[src/rtl/seg_scan_ctrl.sv]
`default_nettype none
// ============================================================================
// Module      : seg_scan_ctrl
// Description : Memory-mapped, time-multiplexed seven-segment display
//               controller. The CPU writes hex content, per-digit enable,
//               decimal-point and control registers. The block scans DIGITS
//               digits at SCAN_HZ and drives shared anode/segment lines.
//               Optional per-digit blinking is built only when the macro
//               SEG_BLINK_EN is defined; the default build has no blink logic.
// Ports       : clock, reset  - system clock, synchronous active-high reset
//               sel, we       - chip select and write strobe (write = sel&we)
//               addr, din     - byte address (addr[3:2] decoded), write data
//               dout          - combinational read data (0 when sel=0)
//               an            - digit select, one-hot when active
//               seg           - segments a..g on bits 0..6, dp on bit 7
// Revision    : 1.0 - initial release
// ============================================================================
module seg_scan_ctrl #(
  parameter int DIGITS      = 8,
  parameter int CLK_HZ      = 10000000,
  parameter int SCAN_HZ     = 1000,
  parameter int BLINK_TICKS = 500,
  parameter int ACTIVE_LOW  = 1
) (
  input  logic              clock,
  input  logic              reset,
  input  logic              sel,
  input  logic              we,
  input  logic [31:0]       addr,
  input  logic [31:0]       din,
  output logic [31:0]       dout,
  output logic [DIGITS-1:0] an,
  output logic [7:0]        seg
);

  localparam int DIV   = (CLK_HZ / SCAN_HZ < 1) ? 1 : CLK_HZ / SCAN_HZ;
  localparam int DIV_W = (DIV > 1) ? $clog2(DIV) : 1;
  localparam int CUR_W = (DIGITS > 1) ? $clog2(DIGITS) : 1;

  localparam logic [DIGITS-1:0] C_AN_IDLE  = (ACTIVE_LOW != 0) ? {DIGITS{1'b1}} : {DIGITS{1'b0}};
  localparam logic [7:0]        C_SEG_IDLE = (ACTIVE_LOW != 0) ? 8'hFF : 8'h00;

  // Raw a..g pattern for one hex digit.
  function automatic logic [6:0] hex7(input logic [3:0] h);
    case (h)
      4'h0: hex7 = 7'h3F;  4'h1: hex7 = 7'h06;  4'h2: hex7 = 7'h5B;  4'h3: hex7 = 7'h4F;
      4'h4: hex7 = 7'h66;  4'h5: hex7 = 7'h6D;  4'h6: hex7 = 7'h7D;  4'h7: hex7 = 7'h07;
      4'h8: hex7 = 7'h7F;  4'h9: hex7 = 7'h6F;  4'hA: hex7 = 7'h77;  4'hB: hex7 = 7'h7C;
      4'hC: hex7 = 7'h39;  4'hD: hex7 = 7'h5E;  4'hE: hex7 = 7'h79;  default: hex7 = 7'h71;
    endcase
  endfunction

  // Register file
  logic [4*DIGITS-1:0] content_q;
  logic [DIGITS-1:0]   en_q;
  logic [DIGITS-1:0]   dp_q;
  logic                blank_q;

  // Scan state. run_q is low for the first edge after reset so that the
  // counters hold at zero and the outputs stay idle for that edge.
  logic              run_q;
  logic [DIV_W-1:0]  div_cnt_q, div_cnt_d;
  logic [CUR_W-1:0]  cur_q, cur_d;
  logic [DIGITS-1:0] an_q;
  logic [7:0]        seg_q;

  logic              w_tick;
  logic              w_wr;
  logic              w_blink_hide;
  logic              w_vis;
  logic [3:0]        w_nib;
  logic [DIGITS-1:0] w_an_raw;
  logic [7:0]        w_seg_raw;
  logic [31:0]       w_rdata;

  assign w_wr   = sel & we;
  assign w_tick = (div_cnt_q == DIV_W'(DIV - 1));

  always_comb begin
    div_cnt_d = w_tick ? '0 : div_cnt_q + DIV_W'(1);
    cur_d     = cur_q;
    if (w_tick) begin
      cur_d = (cur_q == CUR_W'(DIGITS - 1)) ? '0 : cur_q + CUR_W'(1);
    end
  end

`ifdef SEG_BLINK_EN
  localparam int BT_W = (BLINK_TICKS > 1) ? $clog2(BLINK_TICKS) : 1;

  logic            blink_on_q;
  logic [7:0]      blink_mask_q;
  logic [BT_W-1:0] blink_cnt_q;
  logic            blink_phase_q;

  // Mask bits above DIGITS-1 are stored for readback but never selected.
  assign w_blink_hide = blink_on_q & blink_mask_q[3'(cur_q)] & blink_phase_q;

  // Blink counter advances on scan ticks and runs whether or not blinking
  // is enabled, so the blink phase stays aligned with the scan.
  always_ff @(posedge clock) begin
    if (reset) begin
      blink_on_q    <= 1'b0;
      blink_mask_q  <= 8'h00;
      blink_cnt_q   <= '0;
      blink_phase_q <= 1'b0;
    end else begin
      if (run_q && w_tick) begin
        if (blink_cnt_q == BT_W'(BLINK_TICKS - 1)) begin
          blink_cnt_q   <= '0;
          blink_phase_q <= ~blink_phase_q;
        end else begin
          blink_cnt_q <= blink_cnt_q + BT_W'(1);
        end
      end
      if (w_wr && addr[3:2] == 2'd3) begin
        blink_on_q   <= din[1];
        blink_mask_q <= din[15:8];
      end
    end
  end
`else
  assign w_blink_hide = 1'b0;
`endif

  // Output datapath for the digit currently under scan.
  always_comb begin
    for (int i = 0; i < DIGITS; i++) begin
      w_an_raw[i] = (cur_q == CUR_W'(i));
    end
    w_nib     = content_q[{cur_q, 2'b00} +: 4];
    w_vis     = en_q[cur_q] & ~blank_q & ~w_blink_hide;
    w_seg_raw = w_vis ? {dp_q[cur_q], hex7(w_nib)} : 8'h00;
  end

  always_ff @(posedge clock) begin
    if (reset) begin
      content_q <= '0;
      en_q      <= '1;
      dp_q      <= '0;
      blank_q   <= 1'b0;
      run_q     <= 1'b0;
      div_cnt_q <= '0;
      cur_q     <= '0;
      an_q      <= C_AN_IDLE;
      seg_q     <= C_SEG_IDLE;
    end else begin
      run_q <= 1'b1;
      if (run_q) begin
        div_cnt_q <= div_cnt_d;
        cur_q     <= cur_d;
        an_q      <= (ACTIVE_LOW != 0) ? ~w_an_raw  : w_an_raw;
        seg_q     <= (ACTIVE_LOW != 0) ? ~w_seg_raw : w_seg_raw;
      end else begin
        an_q  <= C_AN_IDLE;
        seg_q <= C_SEG_IDLE;
      end
      if (w_wr) begin
        case (addr[3:2])
          2'd0:    content_q <= din[4*DIGITS-1:0];
          2'd1:    en_q      <= din[DIGITS-1:0];
          2'd2:    dp_q      <= din[DIGITS-1:0];
          default: blank_q   <= din[0];
        endcase
      end
    end
  end

  assign an  = an_q;
  assign seg = seg_q;

  // Read mux; unimplemented bits read as zero.
  always_comb begin
    w_rdata = '0;
    case (addr[3:2])
      2'd0:    w_rdata[4*DIGITS-1:0] = content_q;
      2'd1:    w_rdata[DIGITS-1:0]   = en_q;
      2'd2:    w_rdata[DIGITS-1:0]   = dp_q;
      default: begin
        w_rdata[0] = blank_q;
`ifdef SEG_BLINK_EN
        w_rdata[1]    = blink_on_q;
        w_rdata[15:8] = blink_mask_q;
`endif
      end
    endcase
    dout = sel ? w_rdata : 32'h0;
  end

  logic w_unused;
  assign w_unused = ^{addr[31:4], addr[1:0], din, BLINK_TICKS[0]};

endmodule
`default_nettype wire

[config.mk]
export PLATFORM = asap7
export DESIGN_NAME = seg_scan_ctrl
export DESIGN_NICKNAME = d
export VERILOG_FILES = /design/src/rtl/seg_scan_ctrl.sv
export SDC_FILE = /design/constraint.sdc
export NUM_CORES = 1
export LEC_CHECK = 0
export BUFFER_PORTS_ARGS = -buffer_cell BUFx2_ASAP7_75t_R
export CORE_ASPECT_RATIO = 1.75
export CORE_UTILIZATION = 30
export CORNER = BC
export DETAILED_ROUTE_END_ITERATION = 7
export GPL_TIMING_DRIVEN = 0
export PLACE_DENSITY = 0.54
export SKIP_LAST_GASP = 1
export SLEW_MARGIN = 10
export SYNTH_ARGS = -nofsm -noshare
export SYNTH_HDL_FRONTEND = slang
export SYNTH_SLANG_ARGS = --single-unit
[constraint.sdc]
# times in ps, capacitances in fF
create_clock -name clock -period 200 [get_ports clock]
set_input_delay 10 -clock clock [delete_from_list [all_inputs] [get_ports clock]]
set_output_delay 10 -clock clock [all_outputs]
set_load 10 [all_outputs]
==> flow_metrics.py, run 1 <==
metrics = {
    "run": {
        "maxCapViolCount": 0,
    },
    "sta": {
        "fin_crit_sh": 1.07,
        "finalSetupTns_ps": -89.3,
        "setup_viol": 8,
        "worstMarginPinSlew_ps": 77.9,
        "setup_ws_ps": -14.5,
        "fmax_mhz": 4660,
        "period_minus_slack_ps": 214,
        "hold_viol_final": 0,
        "finalMaxSlewViolations": 0,
        "skew_ps": 3.56,
        "rsz0062_at_grt": "yes",
        "relSlewSlack": 0.757,
    },
    "min_path": {
        "whs_path_depth": 4,
        "min_path_type": "in2reg",
    },
    "layout": {
        "nets": 755,
        "synthToLayoutAreaGrowth_pct": 35.6,
        "layout_commonest_cell": "BUFx2",
        "diodes": 0,
        "stdcell_count": 832,
        "final_cell_mix": "BUFx2 (176), DFFHQNx1 (82), NAND2x1 (74)",
        "design_area_um2": 84.5,
        "drive_gt1_frac": 0.542,
    },
    "global_route": {
        "grt-busiest-layer": "M3",
        "gr-usage-m4": 0.0177,
        "m2_usage": 0.143,
        "overflow": 0,
        "m3_usage": 0.182,
        "grt_pass1_wl_um": 2560,
        "grt_max_degree": 14,
        "first_global_vias": 4945,
        "track_usage": 0.0764,
    },
    "run_status": {
        "violations": "setup timing",
        "status": "complete, but fails checks",
    },
    "floorplan": {
        "io_pins": 116,
        "dieArea_um2": 272,
        "coreArea_um2": 205,
        "die_h_um": 21.1,
        "dieWidth_um": 12.9,
        "rows": 70,
        "initial_core_util": 0.304,
    },
    "clock_tree": {
        "path_clk_slew_ps": 20,
        "cts.sinks": 83,
        "cts_buffers": 9,
        "htreeDepth": 3,
        "cts_buffer_depth": 2,
        "cts_tree": "built",
        "clk_latency_ps": 49,
        "cts-root-buf": "BUFx4",
    },
    "critical_path": {
        "critPathBufInv": 3,
        "critical_path_class": "reg2reg",
        "cp.required_ps": 241,
        "cpPeakStageDelay_ps": 41,
        "worstPathMaxFanout": 7,
        "worstPathArrival_ps": 256,
        "critPathLaunchType": "flip-flop",
        "ff2ff_path_depth": 9,
        "crit_family": "simple AND/OR/NAND/NOR gates",
        "worstPathCellList": "BUFx6f, BUFx12f, NAND2x1, OA211x2, OR3x2, NAND2x2, BUFx3, AND3x1, OR4x1",
        "r2r_slack_ps": -14,
        "crit_cells": 9,
        "slowest_stage": "DFFHQNx1",
        "cp-end-kind": "flip-flop",
    },
    "pwr": {
        "p_per_area_nw_per_um2": 17100,
        "pwr-share-clk": 0.392,
        "p_int_uw": 1090,
        "leakage_uw": 0.0592,
        "switchingPower_uw": 356,
        "seqPwrFrac": 0.459,
        "peakVddDrop_mv": 6.40,
        "sw_frac_of_total": 0.247,
        "combinationalPowerShare": 0.148,
    },
    "drt": {
        "vias": 5077,
        "drcViolationCount": 0,
        "wire_per_inst_um": 2.03,
        "routed_via_density": 6.10,
        "drt_first_iter_violations": 76,
        "wirelength_um": 1690,
        "ant_nets": 0,
        "drt_first_pass_iters": 4,
    },
    "placed_design": {
        "place.gp.congestion": 0.566,
        "portBuffers": 83,
        "hpwl_um": 1260,
        "place_area_um2": 72.8,
        "dp.cells": 714,
    },
    "synth": {
        "yosysUniqueCellTypes": 32,
        "ys_warn_count": 1,
        "synth_flop_cell": "DFFHQNx1",
        "syn_avg_cell_area_um2": 0.127,
        "ys_async_sr_fraction": 0,
        "syn_inst": 491,
        "synth-seq-cells": 83,
        "syn_nets": 559,
        "synth_area_um2": 62.4,
        "seq_area_frac_synth": 0.388,
    },
}
-- Yosys cell counts (2+ instances only) --
cell type / count / area, µm²
AND2x2: 41 / 3.59
AND3x1: 17 / 1.49
AND4x1: 8 / 0.816
AND5x1: 2 / 0.233
AO211x2: 2 / 0.467
AO21x1: 29 / 2.54
AO221x1: 3 / 0.437
AOI22x1: 4 / 0.583
BUFx2: 32 / 2.33
DFFHQNx1: 83 / 24.2
INVx1: 36 / 1.57
NAND2x1: 77 / 6.74
NOR2x1: 27 / 2.36
NOR3x1: 5 / 0.802
OA211x2: 54 / 6.30
OA21x2: 8 / 0.816
OAI21x1: 3 / 0.350
OAI22x1: 7 / 1.02
OR2x2: 12 / 1.05
OR2x4: 3 / 0.350
OR3x1: 10 / 0.875
OR3x4: 2 / 0.262
OR4x1: 11 / 1.12
OR5x1: 5 / 0.583
XNOR2x2: 3 / 0.481
-- power groups by stage --
stage / registers (µW) / logic, µW / clock network [µW]
global placement: 689 / 175 / 0
finish: 663 / 214 / 565
CTS: 663 / 209 / 567
global route: 664 / 222 / 583
floorplan: 685 / 135 / 0
detailed placement: 689 / 176 / 0
-- sequential cells by signal (all words and copies together), names as in the netlist --
name and flops:
en_q 8, content_q 32, dp_q 8, div_cnt_q 14
run_q 1, blank_q 1, an 8, seg 8
cur_q 3
-- layer usage --
metal  routed length (µm)  vias up
M7                      0        -
M6                      0        0
M5                     42        0
M4                     89       53
M3                    973      241
M2                    584     2705
M1                      -     2078
-- tightest hold or removal path: cells and delay by family --
| family | cells | cell delay (ps) |
|---|---|---|
| AO/OA/AOI/OAI | 1 | 14 |
| AND/OR/NAND/NOR | 1 | 16 |
| buffers and inverters | 2 | 24 |
-- what timing repair did --
action	in CTS	in global routing
setup endpoints to repair	16	20
cloned	1	0
resized for setup	20	9
endpoints found under the hold margin	55	4
pin swaps	15	11
hold buffers	65	4
setup buffers	17	15
-- layout make-up --
| type | instances | area [µm²] |
|---|---|---|
| Timing Repair Buffer | 185 | 14.4 |
| Multi-Input combinational cell | 338 | 34.8 |
| Fill cell | 1049 | 121 |
| Inverter | 36 | 1.60 |
| Buffer | 34 | 2.90 |
| Sequential cell | 83 | 24.2 |
| Clock buffer | 16 | 2.57 |
| Tap cell | 140 | 4.08 |
-- path summary, 6_finish.rpt --
kind | endpoint | start
hold reg to reg | div_cnt_q[12] | div_cnt_q[12]
setup / recovery | seg[6] | cur_q[1]
setup reg to reg | seg[6] | cur_q[1]
hold / removal | en_q[6] | din[6]
-- metrics by stage --
stage,worst slack [ps],power (µW),utilization,hold slack [ps]
after CTS,-12.8,1440,0.402,0.392
after floorplan,-23.3,820,-,21.1
final,-14.5,1440,0.412,1.96
after detailed placement,-36.8,865,0.355,32.5
after global placement,-34.5,864,0.355,32.5
after global routing,-18.3,1470,0.412,0.0452
-- logic make-up after synthesis --
group           share of synthesized area
simple gates                        0.325
compound gates                      0.205
flops                               0.388
buf+inv                            0.0664
xor+xnor                           0.0131
fa+ha+maj                         0.00210
No activity file was read; power rests on OpenSTA's default activity.
==> inputs of run 2 (changes only) <==
CORE_MARGIN = 1.2   (was default)
SLEW_MARGIN = default   (was 10)
==> flow_metrics.py, run 2 (synthesized netlist as in run 1, its figures left out) <==
metrics = {
    "drt": {
        "drcViolationCount": 0,
        "drt_first_iter_violations": 83,
        "drt_first_pass_iters": 4,
        "routed_via_density": 6.09,
        "vias": 5111,
        "ant_nets": 0,
        "wire_per_inst_um": 1.99,
        "wirelength_um": 1670,
    },
    "sta": {
        "period_minus_slack_ps": 213,
        "rsz0062_at_grt": "yes",
        "relSlewSlack": 0.737,
        "finalMaxSlewViolations": 0,
        "fin_crit_sh": 1.06,
        "skew_ps": 3.30,
        "setup_viol": 11,
        "setup_ws_ps": -12.8,
        "fmax_mhz": 4700,
        "hold_viol_final": 0,
        "worstMarginPinSlew_ps": 84.0,
        "whs_ps": 1.89,
    },
    "layout": {
        "multi_input_area_um2": 34.8,
        "fillerInstances": 1065,
        "synthToLayoutAreaGrowth_pct": 36.4,
        "final_cell_mix": "BUFx2 (178), DFFHQNx1 (81), NAND2x1 (74)",
        "stdcell_count": 839,
        "drive_gt1_frac": 0.549,
        "largest_register_ffs": 32,
        "diodes": 0,
        "seq_area_um2": 24.2,
        "layout_commonest_cell": "BUFx2",
        "regMostFlops": "content_q",
        "design_area_um2": 85.1,
        "nets": 762,
        "reg_top3": "content_q: 32 flops, div_cnt_q: 14 flops",
    },
    "min_path": {
        "whs_path_depth": 4,
        "min_from": "din[1]",
        "whs_endpoint": "en_q[1]",
        "min_path_type": "in2reg",
    },
    "clock_tree": {
        "htreeDepth": 3,
        "clk_latency_ps": 50,
        "cts_buffers": 9,
        "cts-root-buf": "BUFx4",
        "path_clk_slew_ps": 20,
        "cts_buffer_depth": 2,
        "cts_tree": "built",
        "cts.sinks": 83,
    },
    "floorplan": {
        "coreArea_um2": 205,
        "rows": 70,
        "die_h_um": 21.5,
        "initial_core_util": 0.304,
        "dieWidth_um": 13.3,
        "dieArea_um2": 286,
        "io_pins": 116,
    },
    "global_route": {
        "overflow": 0,
        "first_global_vias": 4861,
        "grt_pass1_wl_um": 2550,
        "grt_max_degree": 14,
        "track_usage": 0.0706,
    },
    "run_status": {
        "status": "complete, but fails checks",
        "violations": "setup timing",
    },
    "pwr": {
        "peakVddDrop_mv": 6.50,
        "power_uw": 1440,
        "p_per_area_nw_per_um2": 16900,
        "leakage_uw": 0.0599,
    },
    "critical_path": {
        "worstPathMaxFanout": 8,
        "critPathLaunchType": "flip-flop",
        "slowest_stage": "OR5x2",
        "critical_path_class": "reg2reg",
        "ff2ff_path_depth": 8,
        "cp-end-kind": "flip-flop",
        "r2r_slack_ps": -13,
        "worstPathArrival_ps": 260,
        "worstPathCellList": "BUFx6f, BUFx6f, AND2x4, AO21x1, OA21x2, OA21x2, OR5x2, OR5x1",
        "cpPeakStageDelay_ps": 48,
        "cp.required_ps": 247,
        "timing.rr.end": "seg[3]",
        "crit_family": "simple AND/OR/NAND/NOR gates",
        "critPathBufInv": 2,
        "r2r_start": "cur_q[1]",
    },
    "placed_design": {
        "hpwl_um": 1260,
        "place.gp.congestion": 0.577,
        "dp.cells": 714,
        "portBuffers": 83,
        "place_area_um2": 72.8,
    },
    "run": {
        "maxCapViolCount": 0,
    },
}
-- run 2: repair_timing --
action,in CTS,in global routing
pin swaps,8,21
cloned,1,0
setup endpoints to repair,14,20
gates resized for setup,16,14
setup buffers,17,21
endpoints found under the hold margin,55,5
hold buffers,65,5
-- run 2: power breakdown --
| part | switching [µW] | internal (µW) | total [µW] | leakage [µW] |
|---|---|---|---|---|
| logic | 110 | 104 | 214 | 0.0448 |
| registers | 17.0 | 645 | 662 | 0.0128 |
| clock network | 225 | 337 | 563 | 0.00227 |
-- run 2: worst max-delay path by stage --
stage,start,to,slack (ps),cells past startpoint
after CTS,cur_q[1],seg[3],-13,8
after floorplan,div_cnt_q[1],div_cnt_q[13],-23,6
after detailed placement,run_q,div_cnt_q[13],-36,6
after global placement,run_q,div_cnt_q[13],-35,6
after global routing,cur_q[1],seg[3],-18,8
final,cur_q[1],seg[3],-13,8
-- run 2: area by class of cell --
type / instances / share of cell area
Buffer: 34 / 0.0343
Timing Repair Buffer: 192 / 0.175
Tap cell: 140 / 0.0480
Sequential cell: 83 / 0.285
Multi-Input combinational cell: 338 / 0.409
Inverter: 36 / 0.0190
Clock buffer: 16 / 0.0302
-- run 2: per-stage QoR --
step	util	setup TNS (ps)	worst slack, ps
2_1_floorplan	-	-130	-23.3
3_3_place_gp	0.355	-867	-35.1
5_1_grt	0.415	-126	-17.8
4_1_cts	0.401	-75.3	-13.5
3_5_place_dp	0.355	-895	-35.9
6_report	0.415	-79.4	-12.8
-- run 2: worst min-delay path: cells and delay by family --
kind                   cells  cell delay [ps]
AO/OA/AOI/OAI              1               15
AND/OR/NAND/NOR            1               16
buffers and inverters      2               24
-- run 2: metal layers --
metal / wire [µm] / share of wire / global-route usage
M7: 0 / 0 / 0
M3: 936 / 0.56 / 0.164
M2: 577 / 0.35 / 0.132
M6: 0 / 0 / 0
M4: 101 / 0.061 / 0.0212
M5: 53 / 0.032 / 0.0221
==> inputs of run 3 (changes only) <==
CORE_ASPECT_RATIO = default   (was 1.75)
HOLD_SLACK_MARGIN = 3.0   (was default)
==> flow_metrics.py, run 3 (synthesized netlist as in run 1, its figures left out) <==
metrics = {
    "floorplan": {
        "dieArea_um2": 283,
        "rows": 52,
        "coreArea_um2": 202,
        "dieWidth_um": 16.8,
        "io_pins": 116,
        "initial_core_util": 0.309,
        "die_h_um": 16.8,
    },
    "sta": {
        "fmax_mhz": 4640,
        "finalMaxSlewViolations": 0,
        "whs_ps": 6.32,
        "worstMarginPinSlew_ps": 76.5,
        "fin_crit_sh": 1.08,
        "skew_ps": 2.92,
        "setup_viol": 9,
        "period_minus_slack_ps": 216,
        "hold_viol_final": 0,
        "setup_ws_ps": -15.6,
        "rsz0062_at_grt": "yes",
        "relSlewSlack": 0.761,
        "finalSetupTns_ps": -102,
    },
    "drt": {
        "route.m4.wl_um": 91,
        "wl_m2_um": 684,
        "drt_first_pass_iters": 3,
        "ant_nets": 0,
        "m3_length_um": 784,
        "wire_per_inst_um": 1.96,
        "drcViolationCount": 0,
        "wirelength_um": 1610,
        "routed_via_density": 6.28,
        "drt_first_iter_violations": 127,
        "vias": 5160,
    },
    "clock_tree": {
        "path_clk_slew_ps": 19,
        "htreeDepth": 3,
        "clk_latency_ps": 48,
        "cts_buffers": 9,
        "cts_buffer_depth": 2,
        "cts-root-buf": "BUFx4",
        "cts_tree": "built",
        "cts.sinks": 83,
    },
    "critical_path": {
        "cpPeakStageDelay_ps": 53,
        "timing.rr.end": "seg[3]",
        "worstPathArrival_ps": 256,
        "worstPathCellList": "BUFx4f, OA211x2, OR3x2, NAND2x2, AND4x1, OR5x1",
        "ff2ff_path_depth": 6,
        "critical_path_class": "reg2reg",
        "r2r_slack_ps": -16,
        "cp-end-kind": "flip-flop",
        "critPathLaunchType": "flip-flop",
        "worstPathMaxFanout": 10,
        "crit_family": "simple AND/OR/NAND/NOR gates",
        "r2r_start": "cur_q[0]",
        "cp.required_ps": 240,
        "critPathBufInv": 1,
        "slowest_stage": "DFFHQNx2",
    },
    "layout": {
        "drive_gt1_frac": 0.558,
        "synthToLayoutAreaGrowth_pct": 35.2,
        "reg_top3": "content_q: 32 flops, div_cnt_q: 14 flops",
        "regMostFlops": "content_q",
        "final_cell_mix": "BUFx2 (206), DFFHQNx1 (82), NAND2x1 (75)",
        "diodes": 0,
        "layout_commonest_cell": "BUFx2",
        "largest_register_ffs": 32,
        "nets": 781,
    },
    "global_route": {
        "overflow": 0,
        "grt_pass1_wl_um": 2470,
        "first_global_vias": 4955,
        "track_usage": 0.0686,
        "grt_max_degree": 14,
    },
    "run_status": {
        "status": "complete, but fails checks",
        "violations": "setup timing",
    },
    "placed_design": {
        "place.gp.congestion": 0.564,
        "pre_cts_slack_ps": -36.7,
        "portBuffers": 83,
        "hpwl_um": 1180,
    },
    "min_path": {
        "min_path_type": "in2reg",
        "whs_path_depth": 4,
        "min_from": "din[27]",
        "whs_endpoint": "content_q[27]",
    },
    "pwr": {
        "leakage_uw": 0.0596,
        "peakVddDrop_mv": 5.36,
        "p_per_area_nw_per_um2": 15100,
    },
    "run": {
        "maxCapViolCount": 0,
    },
}
-- run 3: changes by cell type in the layout (fill, tap and decap cells not counted), moves of 2 or more --
cell,previous run,this run
BUFx24,2,0
INVx3,0,2
AND2x4,4,2
AND2x2,37,39
BUFx3,40,32
BUFx2,178,206
-- run 3: worst max path at each step --
stage                  from       endpoint  slack [ps]  cells past startpoint
2_1_floorplan  div_cnt_q[1]  div_cnt_q[13]         -23                      6
3_3_place_gp       cur_q[1]         seg[3]         -34                      7
3_5_place_dp          run_q  div_cnt_q[13]         -37                      6
4_1_cts            cur_q[1]         seg[3]         -16                      7
5_1_grt            cur_q[1]         seg[3]         -21                      8
6_report           cur_q[0]         seg[3]         -16                      6
-- run 3: layout make-up --
| type | instances | area, µm² |
|---|---|---|
| fill | 1037 | 117 |
| tap | 104 | 3.03 |
| sequential | 83 | 24.2 |
| buffer | 34 | 3.03 |
| multi-input combinational | 338 | 34.6 |
| inverter | 36 | 1.62 |
| clock buffer | 13 | 1.41 |
| clock inverter | 3 | 0.248 |
| timing repair buffer | 211 | 16.2 |
-- run 3: power by group --
group | switching (µW) | internal, µW | total, µW
sequential | 17.4 | 646 | 663
clock | 218 | 175 | 393
combinational | 110 | 110 | 220
-- run 3: layer usage --
layer  global-route usage  share of wire
M3                  0.137           0.49
M6                      0              0
M7                      0              0
M4                 0.0176          0.056
M5                 0.0221          0.033
M2                  0.156           0.42
-- run 3: stage by stage --
stage               power, µW   util  instances  area, µm²
floorplan                 820      -        491       62.6
global placement          863  0.356        678       71.7
detailed placement        863  0.356        678       71.7
CTS                      1280  0.406        797       81.9
global route             1310  0.418        822       84.3
finish                   1280  0.418        822       84.3
-- run 3: worst register-to-register path, stage by stage (launching register included) --
cell	delay, ps
DFFHQNx2	53
BUFx4f	24
OA211x2	34
OR3x2	33
NAND2x2	18
AND4x1	27
OR5x1	18
-- run 3: what timing repair did --
item,4_1_cts,5_1_grt
hold endpoints to repair,58,8
pin swaps,11,12
setup buffers,15,17
endpoints found under the setup margin,15,19
gates resized for setup,17,7
gates cloned,1,0
hold buffers,87,8
